File: config.mk
export PLATFORM = ihp-sg13g2
export DESIGN_NAME = xadc_sample_framer
export DESIGN_NICKNAME = d
export VERILOG_FILES = /design/src/rtl/xadc_sample_framer.sv
export SDC_FILE = /design/constraint.sdc
export NUM_CORES = 1
export LEC_CHECK = 0
export BUFFER_PORTS_ARGS = -buffer_cell sg13g2_buf_4
export CAP_MARGIN = 0
export CORE_MARGIN = 18
export CORE_UTILIZATION = 30
export CTS_CLUSTER_DIAMETER = 50
export DETAILED_ROUTE_END_ITERATION = 10
export PLACE_DENSITY_LB_ADDON = 0.2
export REMOVE_ABC_BUFFERS = 1
export SETUP_SLACK_MARGIN = 0.02
export SYNTH_ARGS = -nofsm -noshare
export SYNTH_HDL_FRONTEND = slang
export SYNTH_SLANG_ARGS = --single-unit
File: constraint.sdc
create_clock -name clk -period 1.2 [get_ports clk]
set_clock_uncertainty 0.05 [all_clocks]
set_input_delay 0.06 -clock clk [delete_from_list [all_inputs] [get_ports clk]]
set_output_delay 0.06 -clock clk [all_outputs]
set_load 0.02 [all_outputs]
File: src/rtl/xadc_sample_framer.sv
// Reads each enabled XADC conversion result over DRP and streams it out as a
// 4-byte frame {sync, channel, seq/sample[11:8], sample[7:0]} on an 8-bit AXI-Stream.
module xadc_sample_framer #(
    parameter logic [7:0]  SYNC_BYTE      = 8'hA5,
    parameter logic [31:0] CH_ENABLE_MASK = 32'h1010_0000,
    parameter int unsigned DRP_TIMEOUT    = 64
) (
    input  logic        clk,
    input  logic        rst,
    input  logic        eoc,
    input  logic [4:0]  channel,
    output logic        drp_den,
    output logic        drp_dwe,
    output logic [6:0]  drp_daddr,
    output logic [15:0] drp_di,
    input  logic        drp_drdy,
    input  logic [15:0] drp_do,
    output logic [7:0]  m_tdata,
    output logic        m_tvalid,
    input  logic        m_tready,
    output logic [15:0] drop_count,
    output logic [7:0]  timeout_count
);

    localparam int unsigned TW = (DRP_TIMEOUT > 1) ? $clog2(DRP_TIMEOUT) : 1;

    typedef enum logic [1:0] {
        S_IDLE     = 2'd0,
        S_DRP_REQ  = 2'd1,
        S_DRP_WAIT = 2'd2,
        S_SEND     = 2'd3
    } state_t;

    state_t          r_state;
    logic [4:0]      r_ch;
    logic [11:0]     r_sample;
    logic [3:0]      r_seq;
    logic [1:0]      r_idx;
    logic [TW-1:0]   r_wait_cnt;
    logic            r_den;
    logic [6:0]      r_daddr;
    logic [7:0]      r_tdata;
    logic            r_tvalid;
    logic [15:0]     r_drop;
    logic [7:0]      r_tmo;

    logic            w_ch_en;
    logic            w_busy_drop;
    logic            w_xfer;
    logic [7:0]      w_next_byte;
    logic            w_unused_ok;

    assign w_ch_en     = CH_ENABLE_MASK[channel];
    assign w_busy_drop = eoc && w_ch_en && (r_state != S_IDLE);
    assign w_xfer      = r_tvalid && m_tready;
    // The DRP result occupies the top 12 bits; the low nibble is discarded.
    assign w_unused_ok = ^drp_do[3:0];

    // Byte presented after the one at r_idx transfers.
    always_comb begin
        w_next_byte = 8'h00;
        case (r_idx)
            2'd0:    w_next_byte = {3'b000, r_ch};
            2'd1:    w_next_byte = {r_seq, r_sample[11:8]};
            2'd2:    w_next_byte = r_sample[7:0];
            default: w_next_byte = 8'h00;
        endcase
    end

    always_ff @(posedge clk) begin
        if (rst) begin
            r_state    <= S_IDLE;
            r_ch       <= 5'd0;
            r_sample   <= 12'd0;
            r_seq      <= 4'd0;
            r_idx      <= 2'd0;
            r_wait_cnt <= '0;
            r_den      <= 1'b0;
            r_daddr    <= 7'd0;
            r_tdata    <= 8'h00;
            r_tvalid   <= 1'b0;
            r_drop     <= 16'd0;
            r_tmo      <= 8'd0;
        end else begin
            r_den <= 1'b0;
            // Any enabled eoc arriving outside IDLE is lost; count it.
            if (w_busy_drop && (r_drop != 16'hFFFF)) begin
                r_drop <= r_drop + 16'd1;
            end
            case (r_state)
                S_IDLE: begin
                    if (eoc && w_ch_en) begin
                        r_ch    <= channel;
                        r_daddr <= {2'b00, channel};
                        r_den   <= 1'b1;
                        r_state <= S_DRP_REQ;
                    end
                end
                S_DRP_REQ: begin
                    r_wait_cnt <= '0;
                    r_state    <= S_DRP_WAIT;
                end
                S_DRP_WAIT: begin
                    if (drp_drdy) begin
                        r_sample <= drp_do[15:4];
                        r_idx    <= 2'd0;
                        r_tdata  <= SYNC_BYTE;
                        r_tvalid <= 1'b1;
                        r_state  <= S_SEND;
                    end else if (r_wait_cnt == TW'(DRP_TIMEOUT - 1)) begin
                        if (r_tmo != 8'hFF) begin
                            r_tmo <= r_tmo + 8'd1;
                        end
                        r_state <= S_IDLE;
                    end else begin
                        r_wait_cnt <= r_wait_cnt + TW'(1);
                    end
                end
                S_SEND: begin
                    if (w_xfer) begin
                        if (r_idx == 2'd3) begin
                            r_tvalid <= 1'b0;
                            r_seq    <= r_seq + 4'd1;
                            r_state  <= S_IDLE;
                        end else begin
                            r_idx   <= r_idx + 2'd1;
                            r_tdata <= w_next_byte;
                        end
                    end
                end
                default: begin
                    r_tvalid <= 1'b0;
                    r_state  <= S_IDLE;
                end
            endcase
        end
    end

    assign drp_den       = r_den;
    assign drp_dwe       = 1'b0;
    assign drp_daddr     = r_daddr;
    assign drp_di        = 16'h0000;
    assign m_tdata       = r_tdata;
    assign m_tvalid      = r_tvalid;
    assign drop_count    = r_drop;
    assign timeout_count = r_tmo;

endmodule

==> flow_metrics.py <==
metrics = {
    "yosys": {
        "ys_seq_area_share_pct": 49.76,
        "syn_area_mm2": 0.006399,
        "synth_cells": 407,
        "ys_seq_elements": 65,
        "synth.distinct_cells": 32,
        "yosys_warnings": 1,
        "synth_area_per_cell_um2": 15.72,
    },
    "drt": {
        "routed_wl_um": 13410,
        "antenna_left": 0,
        "vias": 3241,
        "dr.pass1.iters": 4,
        "wl_per_cell_um": 21.06,
        "drt-initial-drc-count": 163,
        "via_per_inst": 5.088,
        "drc_errors": 0,
    },
    "setup_path": {
        "timing.rr.end": "timeout_count[1]",
        "cp-start-kind": "register",
        "criticalPathCategory": "reg2reg",
        "cp_max_fo": 7,
        "worstSetupEndpointType": "register",
        "crit_path_end": "timeout_count[1]",
        "cp_data_arrival_time_ns": 1.26,
        "worstPathRequired_ns": 1.33,
        "rr_startpoint": "r_wait_cnt[3]",
        "ff2ff_setup_slack_ns": 0.07,
        "crit_start": "r_wait_cnt[3]",
        "ff2ff_path_depth": 4,
    },
    "die": {
        "dieArea_mm2": 0.03314,
        "core_area_mm2": 0.02089,
        "ios": 84,
        "taps": 0,
        "die_x_um": 182.1,
        "die_y_um": 182.1,
        "start_util_pct": 30.63,
        "row_count": 38,
    },
    "global_route": {
        "metal4_usage_pct": 0,
        "grt_max_degree": 17,
        "grt_usage_pct": 5.693,
        "first_global_vias": 3526,
        "grtUsagemetal2_pct": 14.35,
        "antenna_found_initial": 0,
        "grt_overflow": 0,
        "gr-usage-metal3_pct": 9.036,
        "grt_pass1_wl_um": 21610,
        "grt_busiest_layer": "Metal2",
    },
    "clocking": {
        "clock-sinks": 65,
        "numCtsBuffers": 17,
        "htreeDepth": 4,
        "clockRootBuffer": "buf_8",
        "cts.path.max_buffers": 2,
        "cts.clk_slew.worst_paths_ns": 0.03,
        "cts_tree": "done",
        "clk_latency_ns": 0.29,
    },
    "sta": {
        "max_freq_mhz": 882.1,
        "hold_violations": 0,
        "setup_viol": 0,
        "setup_ws_ns": 0.06640,
        "fanout_violations": 1,
        "slew_violations": 0,
        "rsz0062_at_grt": "true",
        "fin_crit_sh_pct": 94.47,
        "relSlewSlack_pct": 91.64,
        "tightest_slew_ns": 0.2095,
        "min_period_ns": 1.134,
    },
    "layout": {
        "final_nets": 650,
        "final_cells": 637,
        "syn_to_final_growth_pct": 45.65,
        "nFillCells": 1305,
        "final_layout_size_suffix_gt1_share_pct": 16.64,
        "n_antenna_cell": 0,
    },
    "placement": {
        "dpl_worst_slack_ns": 0.02491,
        "placedCellCount": 580,
        "gp_congestion": 0.5296,
        "port_buffers": 60,
        "hpwl_um": 10590,
    },
    "outcome": {
        "status": "finished with violations",
        "violations": "max-fanout violations",
    },
    "worst_hold_path": {
        "hold_class": "in2reg",
        "hp-start": "m_tready",
    },
    "power_and_ir_drop": {
        "power.leakage_nw": 773.2,
        "vdd_drop_max_mv": 8.901,
        "powerDensity_mw_per_mm2": 643.8,
    },
    "job": {
        "cap_violations": 0,
    },
}
==> worst min-delay path by stage <==
stage / end / slack, ns / depth (start not counted)
after floorplan: drop_count[0] / 0.06 / 1
after global placement: r_sample[0] / 0.18 / 2
after detailed placement: r_sample[10] / 0.19 / 3
after CTS: r_seq[1] / 0.02 / 5
after global routing: r_seq[1] / 0.04 / 5
final: r_seq[1] / 0.03 / 5
==> cell usage after synthesis <==
cell	count	share of area (%)
dfrbpq_1	65	50
nor2_1	44	5.0
nand2_1	39	4.4
buf_1	37	4.2
a21oi_1	36	5.1
nor3_1	22	3.1
mux2_1	20	5.7
nor4_1	18	3.1
inv_1	16	1.4
nand4_1	16	2.7
nor2b_1	16	2.3
and2_1	11	1.6
nand3_1	11	1.6
nand2b_1	9	1.3
o21ai_1	9	1.3
and4_1	7	1.6
a22oi_1	5	0.85
or2_1	4	0.57
a221oi_1	3	0.68
and3_1	3	0.60
nand3b_1	2	0.40
or3_1	2	0.40
xnor2_1	2	0.45
xor2_1	2	0.45
a21o_1	1	0.20
buf_2	1	0.14
buf_4	1	0.23
buf_8	1	0.37
nor4_2	1	0.34
or2_2	1	0.17
tiehi	1	0.11
tielo	1	0.11
==> worst max-delay path: stages, from the launching register on <==
cell and delay (ns):
dfrbpq_1 0.21, nand4_1 0.15, or2_1 0.21, nor4_1 0.21, mux2_1 0.20
==> final cells by class <==
| type | count | area, um2 | area share, % |
|---|---|---|---|
| Clock buffer | 17 | 749.3 | 8.040 |
| Clock inverter | 15 | 81.65 | 0.8760 |
| Inverter | 16 | 87.09 | 0.9344 |
| Multi-Input combinational cell | 284 | 2847 | 30.54 |
| Sequential cell | 65 | 3186 | 34.18 |
| Tie cell | 84 | 609.6 | 6.541 |
| Timing Repair Buffer | 156 | 1760 | 18.88 |
==> power by group <==
part	internal [mW]	total (mW)	switching, mW
Clock	2.03	2.85	0.821
Sequential	2.95	2.95	0.00351
Combinational	0.0873	0.201	0.114
Total	5.06	6.00	0.938
==> metal layers <==
metal	part of all wire [%]	vias up	wire, um
Metal1	-	1820	-
Metal4	0.76	0	102
Metal3	44	29	5963
Metal5	0	-	0
Metal2	55	1392	7346
==> through the flow <==
step | hold WS (ns) | utilization (%) | power, mW | area (um2) | TNS (ns)
after floorplan | 0.06272 | - | 3.045 | 6679 | -1.983
after global placement | 0.1790 | 38.80 | 3.137 | 8107 | 0
after detailed placement | 0.1853 | 38.80 | 3.138 | 8107 | 0
after CTS | 0.01839 | 43.99 | 6.049 | 9190 | 0
after global routing | 0.04183 | 44.62 | 6.186 | 9321 | 0
final | 0.03377 | 44.62 | 6.001 | 9321 | 0
==> kinds of logic after synthesis <==
family	Yosys count	share of synthesized area, %
buffers and inverters	56	6.294
multiplexers	20	5.671
AO/OA/AOI/OAI	54	8.106
other	2	0.2268
XOR/XNOR	4	0.9073
flip-flops	65	49.76
AND/OR/NAND/NOR	206	29.03
==> what timing repair did <==
item                                   4_1_cts  5_1_grt
setup endpoints to repair                    1       34
setup buffers                                0       10
endpoints found under the hold margin       18        0
gates resized for setup                      1       12
pin swaps                                    0        6
hold buffers                                15        0
==> state kept, by name, indices dropped and copies added (netlist names) <==
signal and cells:
drop_count 16, r_sample 12, m_tdata 8, timeout_count 8
r_wait_cnt 6, r_ch 5, r_seq 4, r_idx 2
r_state 2, drp_den 1, m_tvalid 1
==> cell usage in the layout, fill, tap and decap left out, types with 3 or more instances in the layout <==
| master | n |
|---|---|
| a21oi_1 | 36 |
| a221oi_1 | 3 |
| a22oi_1 | 5 |
| and2_1 | 11 |
| and3_1 | 3 |
| and4_1 | 7 |
| buf_1 | 61 |
| buf_16 | 16 |
| buf_2 | 18 |
| buf_4 | 61 |
| dfrbpq_1 | 64 |
| dlygate4sd3_1 | 15 |
| inv_1 | 31 |
| mux2_1 | 20 |
| nand2_1 | 39 |
| nand2b_1 | 8 |
| nand3_1 | 11 |
| nand4_1 | 16 |
| nor2_1 | 43 |
| nor2b_1 | 16 |
| nor3_1 | 21 |
| nor4_1 | 15 |
| nor4_2 | 4 |
| o21ai_1 | 9 |
| or2_1 | 4 |
| tiehi | 65 |
| tielo | 19 |
Power figures use the tool's default switching activity.
